[src/rtl/song_block_fetcher_if.sv]
// rtl/song_block_fetcher_if.sv - request, table, note memory and window bus of song_block_fetcher
interface song_block_fetcher_if #(
    parameter int NOTE_W = 16,
    parameter int LANES  = 4,
    parameter int IDX_W  = 9,
    parameter int SONG_W = 2,
    parameter int ADDR_W = 12,
    parameter int SIZE_W = 3
);
    logic                      req;
    logic [IDX_W-1:0]          block_idx_in;
    logic [SONG_W-1:0]         song_sel;
    logic                      busy;
    logic                      tbl_rd_en;
    logic [SONG_W+IDX_W-1:0]   tbl_addr;
    logic [ADDR_W+SIZE_W-1:0]  tbl_data;
    logic                      note_rd_en;
    logic [ADDR_W-1:0]         note_addr;
    logic [NOTE_W-1:0]         note_data;
    logic                      out_valid;
    logic                      out_ready;
    logic [LANES*NOTE_W-1:0]   notes;
    logic [SIZE_W-1:0]         block_size;
    logic [SIZE_W-1:0]         prev_block_size;
    logic                      size_err;

    modport slave (
        input  req, block_idx_in, song_sel, tbl_data, note_data, out_ready,
        output busy, tbl_rd_en, tbl_addr, note_rd_en, note_addr,
               out_valid, notes, block_size, prev_block_size, size_err
    );

    modport master (
        output req, block_idx_in, song_sel, tbl_data, note_data, out_ready,
        input  busy, tbl_rd_en, tbl_addr, note_rd_en, note_addr,
               out_valid, notes, block_size, prev_block_size, size_err
    );
endinterface

[src/rtl/song_block_fetcher.sv]
// rtl/song_block_fetcher.sv - reads a block descriptor, fetches up to LANES notes, presents a padded window
module song_block_fetcher #(
    parameter int                NOTE_W     = 16,
    parameter int                LANES      = 4,
    parameter int                IDX_W      = 9,
    parameter int                SONG_W     = 2,
    parameter int                ADDR_W     = 12,
    parameter int                SIZE_W     = 3,
    parameter logic [NOTE_W-1:0] BLANK_NOTE = '0
) (
    input logic                 clk,
    input logic                 rst,
    song_block_fetcher_if.slave bus
);
    typedef enum logic [2:0] {S_IDLE, S_TBL, S_TWAIT, S_NOTE, S_DRAIN, S_OUT} state_t;

    state_t              state_q, state_d;
    logic [IDX_W-1:0]    idx_q;
    logic [SONG_W-1:0]   song_q;
    logic [ADDR_W-1:0]   start_q;
    logic [SIZE_W-1:0]   n_q;
    logic [SIZE_W-1:0]   prev_q;
    logic [SIZE_W-1:0]   cnt_q;
    logic [SIZE_W-1:0]   rd_lane_q;
    logic                rd_pend_q;
    logic                err_q;
    logic [NOTE_W-1:0]   lanes_q [LANES];

    logic [ADDR_W-1:0]       tbl_start;
    logic [SIZE_W-1:0]       tbl_size;
    logic [SIZE_W-1:0]       tbl_n;
    logic                    tbl_err;
    logic                    tbl_issue;
    logic                    note_issue;
    logic                    handshake;
    logic [LANES*NOTE_W-1:0] notes_w;

    assign {tbl_start, tbl_size} = bus.tbl_data;
    assign tbl_err = int'(tbl_size) > LANES;
    assign tbl_n   = tbl_err ? SIZE_W'(LANES) : tbl_size;

    always_ff @(posedge clk or negedge rst) begin
        if (!rst) state_q <= S_IDLE;
        else      state_q <= state_d;
    end

    always_comb begin
        state_d    = state_q;
        tbl_issue  = 1'b0;
        note_issue = 1'b0;
        handshake  = 1'b0;
        case (state_q)
            S_IDLE:  if (bus.req) state_d = S_TBL;
            S_TBL: begin
                tbl_issue = 1'b1;
                state_d   = S_TWAIT;
            end
            S_TWAIT: state_d = (tbl_n == '0) ? S_OUT : S_NOTE;
            S_NOTE: begin
                note_issue = 1'b1;
                if (cnt_q == n_q - SIZE_W'(1)) state_d = S_DRAIN;
            end
            S_DRAIN: state_d = S_OUT;
            S_OUT: begin
                if (bus.out_ready) begin
                    handshake = 1'b1;
                    state_d   = S_IDLE;
                end
            end
            default: state_d = S_IDLE;
        endcase
    end

    // Read data returns one cycle after issue, so the lane to fill is carried in rd_lane_q.
    always_ff @(posedge clk or negedge rst) begin
        if (!rst) begin
            idx_q     <= '0;
            song_q    <= '0;
            start_q   <= '0;
            n_q       <= '0;
            prev_q    <= '0;
            cnt_q     <= '0;
            rd_lane_q <= '0;
            rd_pend_q <= 1'b0;
            err_q     <= 1'b0;
            for (int k = 0; k < LANES; k++) lanes_q[k] <= BLANK_NOTE;
        end else begin
            rd_pend_q <= note_issue;
            rd_lane_q <= cnt_q;
            if (state_q == S_IDLE && bus.req) begin
                idx_q  <= bus.block_idx_in;
                song_q <= bus.song_sel;
            end
            if (state_q == S_TWAIT) begin
                start_q <= tbl_start;
                n_q     <= tbl_n;
                err_q   <= tbl_err;
                cnt_q   <= '0;
                for (int k = 0; k < LANES; k++) lanes_q[k] <= BLANK_NOTE;
            end
            if (note_issue) cnt_q <= cnt_q + SIZE_W'(1);
            if (rd_pend_q) begin
                for (int k = 0; k < LANES; k++)
                    if (rd_lane_q == SIZE_W'(k)) lanes_q[k] <= bus.note_data;
            end
            if (handshake) prev_q <= n_q;
        end
    end

    always_comb begin
        notes_w = '0;
        for (int k = 0; k < LANES; k++) notes_w[k*NOTE_W +: NOTE_W] = lanes_q[k];
    end

    assign bus.busy            = (state_q != S_IDLE);
    assign bus.tbl_rd_en       = tbl_issue;
    assign bus.tbl_addr        = {song_q, idx_q};
    assign bus.note_rd_en      = note_issue;
    assign bus.note_addr       = start_q + ADDR_W'(cnt_q);
    assign bus.out_valid       = (state_q == S_OUT);
    assign bus.notes           = notes_w;
    assign bus.block_size      = n_q;
    assign bus.prev_block_size = prev_q;
    assign bus.size_err        = err_q;
endmodule

[src/flat_wrapper.sv]
// flat-port wrapper written by rule: the top's interface ports become plain ports
module song_block_fetcher_flat 
#(
    parameter int                NOTE_W     = 16,
    parameter int                LANES      = 4,
    parameter int                IDX_W      = 9,
    parameter int                SONG_W     = 2,
    parameter int                ADDR_W     = 12,
    parameter int                SIZE_W     = 3,
    parameter logic [NOTE_W-1:0] BLANK_NOTE = '0
)
  (clk, rst, bus_req, bus_block_idx_in, bus_song_sel, bus_tbl_data, bus_note_data, bus_out_ready, bus_busy, bus_tbl_rd_en, bus_tbl_addr, bus_note_rd_en, bus_note_addr, bus_out_valid, bus_notes, bus_block_size, bus_prev_block_size, bus_size_err);
  song_block_fetcher_if #(.NOTE_W(NOTE_W), .LANES(LANES), .IDX_W(IDX_W), .SONG_W(SONG_W), .ADDR_W(ADDR_W), .SIZE_W(SIZE_W)) bus_i ();
  input logic clk;
  input logic rst;
  input wire logic [$bits(bus_i.req)-1:0] bus_req;
  input wire logic [$bits(bus_i.block_idx_in)-1:0] bus_block_idx_in;
  input wire logic [$bits(bus_i.song_sel)-1:0] bus_song_sel;
  input wire logic [$bits(bus_i.tbl_data)-1:0] bus_tbl_data;
  input wire logic [$bits(bus_i.note_data)-1:0] bus_note_data;
  input wire logic [$bits(bus_i.out_ready)-1:0] bus_out_ready;
  output wire logic [$bits(bus_i.busy)-1:0] bus_busy;
  output wire logic [$bits(bus_i.tbl_rd_en)-1:0] bus_tbl_rd_en;
  output wire logic [$bits(bus_i.tbl_addr)-1:0] bus_tbl_addr;
  output wire logic [$bits(bus_i.note_rd_en)-1:0] bus_note_rd_en;
  output wire logic [$bits(bus_i.note_addr)-1:0] bus_note_addr;
  output wire logic [$bits(bus_i.out_valid)-1:0] bus_out_valid;
  output wire logic [$bits(bus_i.notes)-1:0] bus_notes;
  output wire logic [$bits(bus_i.block_size)-1:0] bus_block_size;
  output wire logic [$bits(bus_i.prev_block_size)-1:0] bus_prev_block_size;
  output wire logic [$bits(bus_i.size_err)-1:0] bus_size_err;
  assign bus_i.req = bus_req;
  assign bus_i.block_idx_in = bus_block_idx_in;
  assign bus_i.song_sel = bus_song_sel;
  assign bus_i.tbl_data = bus_tbl_data;
  assign bus_i.note_data = bus_note_data;
  assign bus_i.out_ready = bus_out_ready;
  assign bus_busy = bus_i.busy;
  assign bus_tbl_rd_en = bus_i.tbl_rd_en;
  assign bus_tbl_addr = bus_i.tbl_addr;
  assign bus_note_rd_en = bus_i.note_rd_en;
  assign bus_note_addr = bus_i.note_addr;
  assign bus_out_valid = bus_i.out_valid;
  assign bus_notes = bus_i.notes;
  assign bus_block_size = bus_i.block_size;
  assign bus_prev_block_size = bus_i.prev_block_size;
  assign bus_size_err = bus_i.size_err;
  song_block_fetcher #(.NOTE_W(NOTE_W), .LANES(LANES), .IDX_W(IDX_W), .SONG_W(SONG_W), .ADDR_W(ADDR_W), .SIZE_W(SIZE_W), .BLANK_NOTE(BLANK_NOTE)) u_core (.clk(clk), .rst(rst), .bus(bus_i));
endmodule
[config.mk]
export PLATFORM = asap7
export DESIGN_NAME = song_block_fetcher_flat
export DESIGN_NICKNAME = d
export VERILOG_FILES = /design/src/rtl/song_block_fetcher_if.sv /design/src/rtl/song_block_fetcher.sv /design/src/flat_wrapper.sv
export SDC_FILE = /design/constraint.sdc
export NUM_CORES = 1
export LEC_CHECK = 0
export ABC_AREA = 1
export BUFFER_PORTS_ARGS = -buffer_cell BUFx4_ASAP7_75t_R
export CAP_MARGIN = 20
export CORE_UTILIZATION = 45
export CORNER = WC
export DETAILED_ROUTE_END_ITERATION = 8
export PLACE_DENSITY = 0.82
export REMOVE_ABC_BUFFERS = 1
export SYNTH_ARGS = -nofsm -noshare
export SYNTH_HDL_FRONTEND = slang
export SYNTH_SLANG_ARGS = --single-unit
[constraint.sdc]
# times in ps, capacitances in fF
create_clock -name clk -period 990 [get_ports clk]
set_input_delay 49.5 -clock clk [delete_from_list [all_inputs] [get_ports clk]]
set_output_delay 49.5 -clock clk [all_outputs]
set_load 5 [all_outputs]
[asap7_excerpts/config.mk]
# From asap7/config.mk (excerpt)
# A value set with ?= is a default, which the design's own settings replace.
export DONT_USE_CELLS          = *x1p*_ASAP7* *xp*_ASAP7*
export DONT_USE_CELLS          += SDF* ICG*
export IO_PLACER_H             ?= M4
export IO_PLACER_V             ?= M5
export MIN_ROUTING_LAYER       ?= M2
export MIN_CLK_ROUTING_LAYER   ?= M4
export MAX_ROUTING_LAYER       ?= M7
[asap7_excerpts/tech.lef]
# From asap7/lef/asap7_tech_1x_201209.lef (excerpt)
LAYER M1
  TYPE ROUTING ;
  DIRECTION VERTICAL ;
  PITCH 0.036 ;
  WIDTH 0.018 ;
END M1
LAYER M2
  TYPE ROUTING ;
  DIRECTION HORIZONTAL ;
  WIDTH 0.018 ;
  PITCH 0.045 0.036 ;
END M2
LAYER M3
  TYPE ROUTING ;
  DIRECTION VERTICAL ;
  PITCH 0.036 ;
  WIDTH 0.018 ;
END M3
LAYER M4
  TYPE ROUTING ;
  DIRECTION HORIZONTAL ;
  PITCH 0.048 ;
  WIDTH 0.024 ;
END M4
LAYER M5
  TYPE ROUTING ;
  DIRECTION VERTICAL ;
  PITCH 0.048 ;
  WIDTH 0.024 ;
END M5
LAYER M6
  TYPE ROUTING ;
  DIRECTION HORIZONTAL ;
  PITCH 0.064 ;
  WIDTH 0.032 ;
END M6
LAYER M7
  TYPE ROUTING ;
  DIRECTION VERTICAL ;
  PITCH 0.064 ;
  WIDTH 0.032 ;
  TYPE ROUTING ;
  DIRECTION VERTICAL ;
END M7
# From asap7/lef/asap7sc7p5t_28_R_1x_220121a.lef (excerpt)
SITE asap7sc7p5t
  CLASS CORE ;
  SIZE 0.054 BY 0.270 ;
END asap7sc7p5t
[asap7_excerpts/setRC.tcl]
# From asap7/setRC.tcl (excerpt)
# Resistance in kohm and capacitance in fF, per um of wire. Final timing uses extracted values instead.
set_layer_rc -layer M2 -resistance 4.62311E-02 -capacitance 1.84542E-01
set_layer_rc -layer M3 -resistance 3.63251E-02 -capacitance 1.53955E-01
set_layer_rc -layer M4 -resistance 2.03083E-02 -capacitance 1.89434E-01
set_layer_rc -layer M5 -resistance 1.93005E-02 -capacitance 1.71593E-01
set_layer_rc -layer M6 -resistance 1.18619E-02 -capacitance 1.76146E-01
set_layer_rc -layer M7 -resistance 1.25311E-02 -capacitance 1.47030E-01
set_wire_rc -signal -resistance 3.23151E-02 -capacitance 1.73323E-01
set_wire_rc -clock -resistance 5.13971E-02 -capacitance 1.44549E-01
[asap7_excerpts/cells.lib]
/* Excerpt of the cell library that the flow read, with its values unchanged. Cells: for some kinds
   of gate, the type with the most total area after synthesis of run 1. It also covers part of the
   worst setup path after layout of run 1. Some of that path's arcs have their delay table, with
   only the index points near the path's slews and loads. Where several tables fit an arc's edges,
   the slowest sets its delay; tables that set no delay on this path are left out. Units and nominal
   conditions, the same in each file, are given once. Other cells, attributes and tables are
   omitted. */
/* asap7/lib/NLDM/asap7sc7p5t_AO_RVT_SS_nldm_211120.lib.gz */
library (asap7sc7p5t_AO_RVT_SS_nldm_211120) {
  delay_model : table_lookup;
  capacitive_load_unit (1,ff);
  leakage_power_unit : "1pW";
  time_unit : "1ps";
  voltage_unit : "1V";
  nom_temperature : 100;
  nom_voltage : 0.63;
  operating_conditions (PVT_0P63V_100C) {
    process : 1;
    temperature : 100;
    voltage : 0.63;
  }
  cell (AO22x2_ASAP7_75t_R) {
    area : 0.1458;
    leakage_power () {
      value : 2634.74;
    }
    pin (Y) {
      direction : output;
      function : "(A1 * A2) + (B1 * B2)";
      max_capacitance : 92.16;
    }
    pin (A1) {
      direction : input;
      capacitance : 0.470834;
    }
    pin (A2) {
      direction : input;
      capacitance : 0.516788;
    }
    pin (B1) {
      direction : input;
      capacitance : 0.504317;
    }
    pin (B2) {
      direction : input;
      capacitance : 0.543511;
    }
  }
}
/* asap7/lib/NLDM/asap7sc7p5t_INVBUF_RVT_SS_nldm_220122.lib.gz */
library (asap7sc7p5t_INVBUF_RVT_SS_nldm_211120) {
  lu_table_template (delay_template_7x7_x1) {
    variable_1 : input_net_transition;
    variable_2 : total_output_net_capacitance;
  }
  cell (BUFx4_ASAP7_75t_R) {
    area : 0.10206;
    pin (Y) {
      direction : output;
      function : "A";
      max_capacitance : 184.32;
      timing () {
        related_pin : "A";
        timing_sense : positive_unate;
        timing_type : combinational;
        cell_fall (delay_template_7x7_x1) {
          index_1 ("5, 10, 20, 40");
          index_2 ("2.88, 5.76");
          values ( \
            "39.754, 45.3062", \
            "41.3493, 46.899", \
            "44.8485, 50.4083", \
            "52.3152, 57.8161" \
          );
        }
      }
    }
    pin (A) {
      direction : input;
      capacitance : 0.511385;
    }
  }
  cell (INVx1_ASAP7_75t_R) {
    area : 0.04374;
    leakage_power () {
      value : 707.158;
    }
    pin (Y) {
      direction : output;
      function : "!A";
      max_capacitance : 46.08;
    }
    pin (A) {
      direction : input;
      capacitance : 0.578766;
    }
  }
}
/* asap7/lib/NLDM/asap7sc7p5t_SEQ_RVT_SS_nldm_220123.lib */
library (asap7sc7p5t_SEQ_RVT_SS_nldm_220123) {
  lu_table_template (delay_template_7x7) {
    variable_1 : input_net_transition;
    variable_2 : total_output_net_capacitance;
  }
  cell (DFFASRHQNx1_ASAP7_75t_R) {
    area : 0.37908;
    leakage_power () {
      value : 4004.39;
    }
    pin (QN) {
      direction : output;
      function : "IQN";
      max_capacitance : 46.08;
      timing () {
        related_pin : "CLK";
        timing_sense : non_unate;
        timing_type : rising_edge;
        cell_rise (delay_template_7x7) {
          index_1 ("40, 80");
          index_2 ("2.88, 5.76, 11.52, 23.04");
          values ( \
            "109.524, 131.846, 170.7, 245.036", \
            "120.426, 142.748, 181.592, 255.913" \
          );
        }
      }
    }
    pin (CLK) {
      direction : input;
      capacitance : 0.433982;
    }
    pin (D) {
      direction : input;
      capacitance : 0.527811;
    }
    pin (RESETN) {
      direction : input;
      capacitance : 0.704025;
    }
    pin (SETN) {
      direction : input;
      capacitance : 1.02641;
    }
    ff (IQN,IQNN) {
      clear : "!SETN";
      clocked_on : "CLK";
      next_state : "!D";
      preset : "!RESETN";
    }
  }
}
/* asap7/lib/NLDM/asap7sc7p5t_SIMPLE_RVT_SS_nldm_211120.lib.gz */
library (asap7sc7p5t_SIMPLE_RVT_SS_nldm_211120) {
  lu_table_template (delay_template_7x7_x1) {
    variable_1 : input_net_transition;
    variable_2 : total_output_net_capacitance;
  }
  cell (FAx1_ASAP7_75t_R) {
    area : 0.20412;
    pin (CON) {
      direction : output;
      function : "(!A * !B) + (!A * !CI) + (!B * !CI)";
      max_capacitance : 46.08;
      timing () {
        related_pin : "CI";
        timing_sense : negative_unate;
        timing_type : combinational;
        when : "(!A * B)";
        cell_rise (delay_template_7x7_x1) {
          index_1 ("40, 80, 160");
          index_2 ("0.72, 1.44, 2.88");
          values ( \
            "38.159, 47.5405, 66.3862", \
            "48.9991, 60.1423, 78.7871", \
            "62.8874, 77.562, 102.234" \
          );
        }
      }
    }
    pin (SN) {
      direction : output;
      function : "(A * B * !CI) + (A * !B * CI) + (!A * B * CI) + (!A * !B * !CI)";
      max_capacitance : 46.08;
    }
    pin (A) {
      direction : input;
      capacitance : 1.68142;
    }
    pin (B) {
      direction : input;
      capacitance : 1.83977;
    }
    pin (CI) {
      direction : input;
      capacitance : 1.3961;
    }
  }
  cell (NAND2x1_ASAP7_75t_R) {
    area : 0.08748;
    leakage_power () {
      value : 1019.9;
    }
    pin (Y) {
      direction : output;
      function : "(!A) + (!B)";
      max_capacitance : 46.08;
      timing () {
        related_pin : "B";
        timing_sense : negative_unate;
        timing_type : combinational;
        cell_rise (delay_template_7x7_x1) {
          index_1 ("10, 20, 40");
          index_2 ("0.72, 1.44, 2.88");
          values ( \
            "13.9611, 18.9133, 28.3629", \
            "17.548, 22.3197, 31.8669", \
            "23.1055, 29.3877, 39.2225" \
          );
        }
      }
    }
    pin (A) {
      direction : input;
      capacitance : 0.924899;
    }
    pin (B) {
      direction : input;
      capacitance : 0.924444;
    }
  }
  cell (NOR2x1_ASAP7_75t_R) {
    area : 0.08748;
    pin (Y) {
      direction : output;
      function : "(!A * !B)";
      max_capacitance : 46.08;
      timing () {
        related_pin : "B";
        timing_sense : negative_unate;
        timing_type : combinational;
        cell_fall (delay_template_7x7_x1) {
          index_1 ("20, 40, 80, 160, 320");
          index_2 ("0.72, 1.44, 2.88");
          values ( \
            "15.4593, 19.281, 26.4083", \
            "20.5977, 25.8017, 33.9297", \
            "27.8939, 35.2207, 46.3748", \
            "38.4387, 48.4326, 64.1508", \
            "53.7454, 67.3051, 89.0294" \
          );
        }
      }
    }
    pin (A) {
      direction : input;
      capacitance : 0.940205;
    }
    pin (B) {
      direction : input;
      capacitance : 0.955654;
    }
  }
}
=== The excerpt's cells in the synthesized netlist of run 1 ===
{| class="wikitable"
|+ Cells by type
! library cell !! count !! area of all instances (um^2)
|-
| DFFASRHQNx1 || 104 || 39.424
|-
| INVx1 || 107 || 4.680
|-
| AO22x2 || 31 || 4.520
|-
| NAND2x1 || 26 || 2.274
|-
| NOR2x1 || 25 || 2.187
|-
| FAx1 || 1 || 0.204
|-
| types not in the excerpt (24) || 181 || 18.881
|-
| total || 475 || 72.171
|}

=== Slew, load and delay along the final worst setup path of run 1 ===
Loads are pin plus wire capacitance. Wire resistance can move a delay away from a plain table lookup.

* Kind: register to output
* Clock arrival at the launching flip-flop: 98.0 ps

{| class="wikitable"
|+ Arcs
! library cell !! arc !! edge in and out !! input wire delay (ps) !! input slew (ps) !! fanout !! output load (fF) !! arc delay (ps) !! output arrival (ps)
|-
| DFFASRHQNx1 || CLK to QN || rise to rise || 0.0 || 47.7 || 8 || 8.82 || 153.5 || 251.5
|-
| NOR2x1 || B to Y || rise to fall || 2.6 || 149.3 || 1 || 1.44 || 46.6 || 300.7
|-
| FAx1 || CI to CON || fall to rise || 0.1 || 47.7 || 2 || 2.09 || 58.4 || 359.2
|-
| MAJx2 || C to Y || rise to rise || 0.2 || 92.0 || 1 || 1.14 || 51.9 || 411.3
|-
| NOR2x1 || B to Y || rise to fall || 0.1 || 20.5 || 2 || 2.16 || 22.9 || 434.3
|-
| NAND2x1 || B to Y || fall to rise || 0.2 || 35.5 || 1 || 0.93 || 23.6 || 458.1
|-
| XOR2x2 || A to Y || rise to fall || 0.1 || 25.3 || 1 || 0.61 || 42.3 || 500.4
|-
| BUFx4 || A to Y || fall to fall || 0.0 || 14.9 || 1 || 5.21 || 47.3 || 547.8
|}

* Data arrival time: 548.4 ps
* Data required time: 940.5 ps
* Slack: 392.1 ps

==> impl_metrics.yaml, run 1 <==
status:
  status: "finished clean"
final_layout:
  seq_area_um2: 39.4
  final_core_util_pct: 61.1
  drive_gt1_share_pct: 37.3
  multiInputGateArea_um2: 24.6
  fin_nets: 785
  fillers: 736
  area_growth_pct: 32.9
  antenna_cells: 0
  design_area_um2: 95.9
synthesis:
  synthCells: 475
  synth_most_common_cell: "INVx1"
  ys_ff_latch: 104
  yosys.area.top_type_share_pct: 54.6
  yosysSeqAreaShare_pct: 54.6
  synthAdderAreaFrac_pct: 0.465
  synth-simple-area-share_pct: 11.4
  ys_async_sr_fraction_pct: 100
  synth_compound_area_share_pct: 19.7
  synth_warnings: 1
  syn_avg_cell_area_um2: 0.152
  synth.area.top_cells: "DFFASRHQNx1 (55%), INVx1 (6.5%), AO22x2 (6.3%)"
  synth_comb_area_leader: "compound AO/OA/AOI/OAI gates"
  synth_area_um2: 72.2
  synth_cell_types: 30
  synthFlopType: "DFFASRHQNx1"
  synth-xor-area-share_pct: 2.46
  yosys-top-cells-count: "INVx1 (107), DFFASRHQNx1 (104), AO22x2 (31)"
  synth_largest_area_cell: "DFFASRHQNx1"
placed_design:
  io_buffers: 143
  gp_congestion: 0.561
  placed_area_um2: 91.1
  dp_hpwl_um: 1170
die:
  dieArea_um2: 215
  fp.coreArea_um2: 157
  io_pins: 144
  die_w_um: 14.7
  dieHeight_um: 14.7
  num_rows: 46
  start_util_pct: 46.0
pwr:
  pwr_density_cell_nw_per_um2: 5090
  leakage_uw: 1.02
  ir_worst_vdd_mv: 1.52
setup_path:
  worstPathRequired_ps: 941
  path_max_fanout: 8
  arrival_ps: 548
  timing.setup.critical_path_class: "flip-flop to primary output"
  cp-start-kind: "flip-flop"
  end_kind: "primary output"
  worstRegToRegCells: 4
route:
  drtIter0Drc: 166
  wl_per_cell_um: 1.89
  first_pass_iters: 3
  remaining_drc_errors: 0
  via_per_inst: 6.31
  routed_wl_um: 1570
  vias: 5273
  drtAntennaViolNets: 0
sta:
  tightest_slew_ps: 266
  fin_crit_sh_pct: 60.4
  finalSetupTns_ps: 0
  period_minus_slack_ps: 598
  final_hold_viol_count: 0
  rsz0062_at_grt: "no"
  final-setup-viol-count: 0
  relSlewSlack_pct: 16.9
  drv_slew: 0
  fin_worst_skew_ps: 7.55
  max_freq_mhz: 1670
global_routing:
  m4_usage_pct: 3.15
  grt_max_degree: 72
  grt_pass1_vias: 5068
  grt_overflow_total: 0
  grt_usage_pct: 9.19
  m2_usage_pct: 20.6
  use_m3_pct: 18.5
  grt_busiest_layer: "M2"
  grt_pass1_wl_um: 2510
clock_network:
  postCtsSetupRepairBufs: 0
  cts-root-buf: "BUFx4"
  clk-insertion-delay-late_ps: 98
  htree_levels: 3
  clkSinkCount: 104
  numCtsBuffers: 9
  cts_tree: "built"
  clk_pin_slew_ps: 48
  clock_path_buffers: 2
min_path:
  hold_class: "input pin to flip-flop"
  hold_path_depth: 4
flow_run:
  cap_violations: 0
==> cell usage in the layout (no fill, tap or decap), drive strengths merged <==
| cell | instances |
|---|---|
| BUF | 194 |
| INV | 120 |
| DFFASRHQN | 104 |
| TIEHI | 104 |
| AO22 | 49 |
| NOR2 | 30 |
| NAND2 | 27 |
| AO21 | 23 |
| AND3 | 20 |
| AO32 | 16 |
| OA21 | 14 |
| XOR2 | 9 |
| AOI21 | 8 |
| OAI21 | 7 |
| AND2 | 7 |
| OR3 | 3 |
| XNOR2 | 2 |
| OAI22 | 1 |
| NAND3 | 1 |
| MAJ | 1 |
| AOI22 | 1 |
| FA | 1 |
| CKINVDC | 1 |
==> flip-flops by register name, summed over array words and instances, names as in the netlist, 2 cells and up <==
| signal | count |
|---|---|
| u_core.start_q | 12 |
| u_core.idx_q | 9 |
| u_core.bus.notes | 64 |
| u_core.bus.prev_block_size | 3 |
| u_core.bus.block_size | 3 |
| u_core.song_q | 2 |
| u_core.cnt_q | 3 |
| u_core.rd_lane_q | 3 |
| u_core.state_q | 3 |
==> path summary, 6_finish.rpt <==
check,from,to,slack (ps)
max reg2reg,u_core.state_q[0],u_core.cnt_q[2],454
min in group asynchronous,rst,u_core.bus.notes[55],13
max,u_core.cnt_q[0],bus_note_addr[10],392
min reg2reg,u_core.bus.notes[2],u_core.bus.notes[2],100
max in group asynchronous,rst,u_core.bus.notes[7],726
min,bus_tbl_data[2],u_core.state_q[2],8
==> timing repair <==
| action | in CTS | in global routing |
|---|---|---|
| hold buffers | 34 | 5 |
| endpoints found under the hold margin | 83 | 5 |
| gates resized for setup | 0 | 0 |
==> critical path: stages, from the launching register on <==
cell and delay, ps:
DFFASRHQNx1 154, NOR2x1 47, FAx1 58, MAJx2 52, NOR2x1 23, NAND2x1 24, XOR2x2 42, BUFx4 47
==> area by class of cell <==
| cell class | count | share of cell area [%] |
|---|---|---|
| clock buffer | 10 | 1.17 |
| clock inverter | 6 | 0.866 |
| inverter | 115 | 5.37 |
| multi-input combinational | 220 | 25.6 |
| sequential | 104 | 41.1 |
| tap | 92 | 2.80 |
| tie | 104 | 4.74 |
| timing repair buffer | 184 | 18.3 |
==> routing by layer <==
| layer | wire [um] | part of all wire (%) |
|---|---|---|
| M2 | 534 | 34 |
| M3 | 772 | 49 |
| M4 | 212 | 13 |
| M5 | 54 | 3.4 |
| M6 | 0 | 0 |
| M7 | 0 | 0 |
==> through the flow <==
stage	power (uW)	worst slack [ps]	hold WS [ps]	std cells
floorplan	347	524	21.3	543
global placement	430	475	98.0	780
detailed placement	435	468	98.4	780
CTS	489	389	2.50	830
global route	506	364	0.853	835
finish	488	392	8.15	835
==> kinds of logic after synthesis <==
| group | after synthesis |
|---|---|
| DFF | 104 |
| AOI/OAI and AO/OA | 119 |
| buffers and inverters | 150 |
| other | 1 |
| xor gates and xnor gates | 11 |
| adders and majority gates | 2 |
| and+or+nand+nor | 88 |
==> power breakdown <==
part	leakage, uW	switching [uW]	internal, uW	total, uW
Combinational	0.772	159	121	281
Clock	0.0296	34.3	19.5	53.8
Sequential	0.218	22.8	130	153
Note: power is estimated with default switching activity, not from simulation.
==> run 2: changes to the inputs <==
- PLACE_DENSITY: 0.82 -> 0.85
- clock period: 990 -> 510 ps (I/O delays scaled with it)
==> run 2 against run 1 <==
  * Clock-buffer cell count increased by 1
  * Clock skew is 0.079 ps higher
  * Worst setup slack got worse by 380 ps
  * Final cell count rose by 8.3%
  * Via count rose by 8.3%
  * Wire length grew 9.8%
  * Sequential power rose by 90%
  * Sequential cell count did not move
  * Combinational power grew 110%
  * First-iteration DRC count decreased by 41%
  * Clock power rose by 90%
  * Utilization increased by 3.5 points
  * Largest power group unchanged
==> impl_metrics.yaml, run 2 (synthesized netlist as in run 1, its figures left out) <==
final_layout:
  drive_gt1_share_pct: 42.9
  seq_area_um2: 39.4
  area_growth_pct: 40.5
  final_cell_mix: "BUFx4 (147), INVx1 (107), BUFx2 (104), DFFASRHQNx1 (104), TIEHIx1 (104)"
  fillers: 679
  final_common_cell: "BUFx4"
  multiInputGateArea_um2: 24.7
  design_area_um2: 101
  antenna_cells: 0
  fin_nets: 854
  largest_reg_flops: 64
  final_core_util_pct: 64.6
die:
  start_util_pct: 46.0
  dieArea_um2: 215
  io_pins: 144
  fp.coreArea_um2: 157
  dieHeight_um: 14.7
  die_w_um: 14.7
  num_rows: 46
setup_path:
  worstRegToRegCells: 6
  critPathLaunch: "u_core.start_q[0]"
  reg2reg_slack_ps: 50
  end_kind: "primary output"
  r2r-start: "u_core.state_q[1]"
  timing.setup.critical_path_class: "flip-flop to primary output"
  arrival_ps: 476
  path_max_fanout: 6
  cp-start-kind: "flip-flop"
  worstPathRequired_ps: 485
  r2r-end: "u_core.bus.block_size[1]"
  endpoint: "bus_note_addr[9]"
sta:
  rsz0062_at_grt: "yes"
  fin_worst_skew_ps: 7.63
  final_hold_viol_count: 0
  fin_ws_ps: 8.07
  max_freq_mhz: 1990
  drv_slew: 0
  period_minus_slack_ps: 502
  relSlewSlack_pct: 51.7
  tightest_slew_ps: 155
  final-setup-viol-count: 0
  fin_crit_sh_pct: 98.4
  whs_ps: 7.32
clock_network:
  clk_pin_slew_ps: 47
  htree_levels: 3
  clkSinkCount: 104
  cts-root-buf: "BUFx4"
  clock_path_buffers: 2
  numCtsBuffers: 9
  cts_tree: "built"
  clk-insertion-delay-late_ps: 98
placed_design:
  dp_hpwl_um: 1240
  placed_area_um2: 91.9
  gp_congestion: 0.601
  dp_slack_ps: 83.4
  io_buffers: 143
global_routing:
  grt_pass1_wl_um: 2690
  grt_max_degree: 58
  grt_pass1_vias: 5443
  grt_usage_pct: 9.85
  grt_overflow_total: 0
pwr:
  finalPower_uw: 980
  pwr_density_cell_nw_per_um2: 9660
  ir_worst_vdd_mv: 2.62
  p_int_uw: 548
  p_comb_share_pct: 59.9
  leakage_uw: 1.11
  pwr-share-seq_pct: 29.7
  p_switching_uw: 431
  clockPowerShare_pct: 10.4
  switching_share_pct: 43.9
route:
  route.m3.wl_um: 885
  routed_wl_um: 1730
  wl_m2_um: 568
  drtAntennaViolNets: 0
  drtIter0Drc: 98
  wl_per_cell_um: 1.91
  vias: 5709
  via_per_inst: 6.32
  first_pass_iters: 4
  remaining_drc_errors: 0
  wl_m4_um: 220
min_path:
  hold_class: "input pin to async pin"
status:
  status: "finished clean"
flow_run:
  cap_violations: 0
==> run 2: cell types whose count changed in the layout (fill, tap and decap cells not counted), moves of 2 or more <==
cell,change
BUFx4f,+2
BUFx2,+63
BUFx6f,+5
BUFx4,-5
INVx6,-2
BUFx3,+4
==> run 2: worst min-delay path by stage <==
stage                     startpoint  slack, ps  cells past startpoint                        to
global route        bus_tbl_data[12]      -0.02                      4         u_core.start_q[9]
global placement    bus_tbl_data[14]         74                      2        u_core.start_q[11]
CTS                 bus_tbl_data[12]          4                      4         u_core.start_q[9]
floorplan                        rst         -3                      0  u_core.bus.block_size[0]
detailed placement   bus_tbl_data[5]         74                      2         u_core.start_q[2]
finish                           rst          7                      4         u_core.start_q[1]
==> run 2: power by group through the flow <==
stage	logic [uW]	registers, uW	clock network [uW]
after global placement	543	297	0
after CTS	574	291	104
final	587	291	102
after global routing	609	295	109
after detailed placement	552	299	0
after floorplan	377	296	0
==> run 2: metal layers <==
| layer | up-vias | part of all wire, % | GRT usage (%) |
|---|---|---|---|
| M1 | 2061 | - | - |
| M2 | 3113 | 33 | 21.2 |
| M3 | 461 | 51 | 20.9 |
| M4 | 74 | 13 | 3.13 |
| M5 | 0 | 3.1 | 2.81 |
| M6 | 0 | 0 | 0 |
| M7 | - | 0 | 0 |
==> run 2: layout make-up <==
cell class / instances / area share, %
clock inverter: 5 / 0.676
clock buffer: 11 / 1.18
sequential: 104 / 38.9
multi-input combinational: 220 / 24.3
tie: 104 / 4.49
timing repair buffer: 253 / 22.8
inverter: 115 / 5.07
tap: 92 / 2.65
==> run 2: through the flow <==
step           setup TNS, ps  cells
2_1_floorplan              0    543
3_3_place_gp               0    789
3_5_place_dp               0    789
4_1_cts                    0    896
5_1_grt                -45.4    904
6_report                   0    904
==> run 2: timing repair <==
action	CTS	global route
setup buffers	8	8
hold buffers	83	0
endpoints found under the hold margin	153	0
pin swaps	4	6
setup endpoints to repair	7	7
==> run 2: worst max-delay path: stages (launching register included) <==
cell	delay [ps]
DFFASRHQNx1	118
BUFx3	41
OAI22x1	29
INVx2	18
OAI21x1	49
AND2x4	50
AOI21x1	22
NOR2x2	19
BUFx6f	30
==> run 3: changes to the inputs <==
- ABC_AREA: 1 -> 0
==> run 3 against run 2 <==
  * Global-route usage decreased by 0.17 points
  * The run now ends with negative setup slack unresolved
  * Sequential cell count unchanged
  * Critical path type unchanged
  * Register-to-register slack better by 19 ps
==> impl_metrics.yaml, run 3 <==
final_layout:
  design_area_um2: 104
  fin_nets: 877
  largest_reg_flops: 64
  drive_gt1_share_pct: 43.5
  area_growth_pct: 40.9
  antenna_cells: 0
  fillers: 725
  final_common_cell: "BUFx4"
  fin_cells: 929
  final_cell_mix: "BUFx4 (145), DFFASRHQNx1 (104), TIEHIx1 (104), BUFx2 (99), INVx1 (96)"
  final_core_util_pct: 64.0
sta:
  fin_worst_skew_ps: 6.69
  period_minus_slack_ps: 531
  final_hold_viol_count: 0
  rsz0062_at_grt: "yes"
  relSlewSlack_pct: 44.3
  max_freq_mhz: 1880
  tightest_slew_ps: 178
  fin_ws_ps: -20.6
  finalSetupTns_ps: -60.6
  fin_crit_sh_pct: 104
  final-setup-viol-count: 6
  drv_slew: 0
setup_path:
  worstRegToRegCells: 6
  crit_buf_inv: 1
  cp-start-kind: "flip-flop"
  reg2reg_slack_ps: 69
  endpoint: "bus_note_addr[9]"
  r2r-end: "u_core.bus.block_size[1]"
  path_max_fanout: 4
  critPathMaxStageDelay_ps: 117
  timing.setup.critical_path_class: "flip-flop to primary output"
  worstPathRequired_ps: 485
  critical_path.top_delay_family: "simple AND/OR/NAND/NOR gates"
  crit_top_cell: "OR3x1"
  cp.depth: 6
  critPathLaunch: "u_core.start_q[0]"
  arrival_ps: 505
  end_kind: "primary output"
  r2r-start: "u_core.state_q[1]"
  cp_cell_sequence: "OR3x1, AO32x1, OR3x1, OR3x1, XOR2x2, BUFx6f"
  cp_slowest_cell: "DFFASRHQNx1"
route:
  via_per_inst: 6.25
  first_pass_iters: 4
  vias: 5804
  wl_per_cell_um: 1.81
  drtIter0Drc: 116
  routed_wl_um: 1680
  drtAntennaViolNets: 0
  remaining_drc_errors: 0
synthesis:
  yosys.area.top_type_share_pct: 53.6
  synth_area_um2: 73.5
  synthFlopType: "DFFASRHQNx1"
  yosysSeqAreaShare_pct: 53.6
  synth_warnings: 1
  synth.area.top_cells: "DFFASRHQNx1 (54%), OAI21x1 (11%), OA21x2 (9.9%)"
  yosys-top-cells-count: "DFFASRHQNx1 (104), INVx1 (96), OA21x2 (71)"
  ys_async_sr_fraction_pct: 100
  synth_largest_area_cell: "DFFASRHQNx1"
  synth_most_common_cell: "DFFASRHQNx1"
  synth_cell_types: 27
  syn_avg_cell_area_um2: 0.148
  synthCells: 497
  ys_ff_latch: 104
placed_design:
  dp_hpwl_um: 1190
  placed_area_um2: 94.6
  io_buffers: 143
  dp_cells: 821
  gp_congestion: 0.559
clock_network:
  clk_pin_slew_ps: 43
  cts-root-buf: "BUFx4"
  clock_path_buffers: 2
  clk-insertion-delay-late_ps: 96
  clkSinkCount: 104
  cts_tree: "built"
  numCtsBuffers: 9
  htree_levels: 3
global_routing:
  grt_usage_pct: 9.68
  grt_max_degree: 46
  grt_overflow_total: 0
  grt_pass1_vias: 5561
  grt_pass1_wl_um: 2730
status:
  status: "finished, violations left"
  violations: "negative setup slack"
pwr:
  p_switching_uw: 492
  ir_worst_vdd_mv: 3.26
  pwr-share-seq_pct: 30.1
  switching_share_pct: 42.5
  leakage_uw: 1.22
  p_comb_share_pct: 60.7
  clockPowerShare_pct: 9.2
  p_int_uw: 665
  pwr_density_cell_nw_per_um2: 11200
min_path:
  hold_class: "input pin to flip-flop"
die:
  num_rows: 47
  start_util_pct: 45.4
  dieHeight_um: 14.8
  fp.coreArea_um2: 162
  die_w_um: 14.8
  dieArea_um2: 218
  io_pins: 144
flow_run:
  cap_violations: 0
==> run 3: what timing repair did <==
item                       CTS  global route
pin swaps                    9             3
hold buffers                85             0
hold endpoints to repair   140             0
setup endpoints to repair    9            10
setup buffers                7             0
==> run 3: area by class of cell <==
type | count | area, um^2 | share of cell area [%]
inverters | 96 | 4.20 | 4.06
clock buffers | 13 | 1.55 | 1.49
flip-flops and latches | 104 | 39.4 | 38.1
repair buffers | 254 | 23.6 | 22.8
multi-input cells | 261 | 27.2 | 26.3
clock inverters | 3 | 0.277 | 0.268
tie cells | 104 | 4.55 | 4.39
well taps | 94 | 2.74 | 2.65
==> run 3: worst min path at each step <==
stage | startpoint | slack, ps | cells past startpoint | endpoint
after floorplan | rst | -3 | 0 | u_core.bus.block_size[0]
after global placement | rst | 71 | 1 | u_core.bus.notes[1]
after detailed placement | rst | 70 | 1 | u_core.bus.notes[33]
after CTS | bus_out_ready | 4 | 4 | u_core.state_q[0]
after global routing | bus_out_ready | 1 | 4 | u_core.state_q[0]
final | bus_out_ready | 7 | 4 | u_core.state_q[0]
==> run 3: metal layers <==
metal	GRT usage (%)	share of wire, %	wire length [um]
M3	20.1	51	855
M4	4.06	14	233
M5	2.36	2.3	38
M2	20.8	33	555
M7	0	0	0
M6	0	0	0
==> run 3: logic make-up after synthesis <==
logic type	count (synthesis)	synth area share (%)
AOI/OAI and AO/OA	181	26.0
buffers and inverters	131	9.30
DFF	104	53.6
and+or+nand+nor	67	8.13
xor gates and xnor gates	11	2.40
adders and majority gates	2	0.456
other	1	0.0595
==> run 3: power groups by stage <==
stage,sequential (uW),combinational (uW),clock [uW]
6_report,349,703,107
3_5_place_dp,355,675,0
5_1_grt,353,732,114
4_1_cts,348,701,108
2_1_floorplan,369,496,0
3_3_place_gp,352,667,0
==> run 3: per-stage QoR <==
stage	hold WS, ps	power (uW)	setup WS [ps]
after floorplan	-2.75	865	-393
after global placement	70.6	1020	61.1
after detailed placement	70.1	1030	49.6
after CTS	3.71	1160	-20.8
after global routing	1.44	1200	-37.0
final	7.04	1160	-20.6
==> run 3: worst min-delay path: cells and delay by family <==
family	cells	cell delay, ps
AND/OR/NAND/NOR	1	14
buffers and inverters	2	56
AO/OA/AOI/OAI	1	34
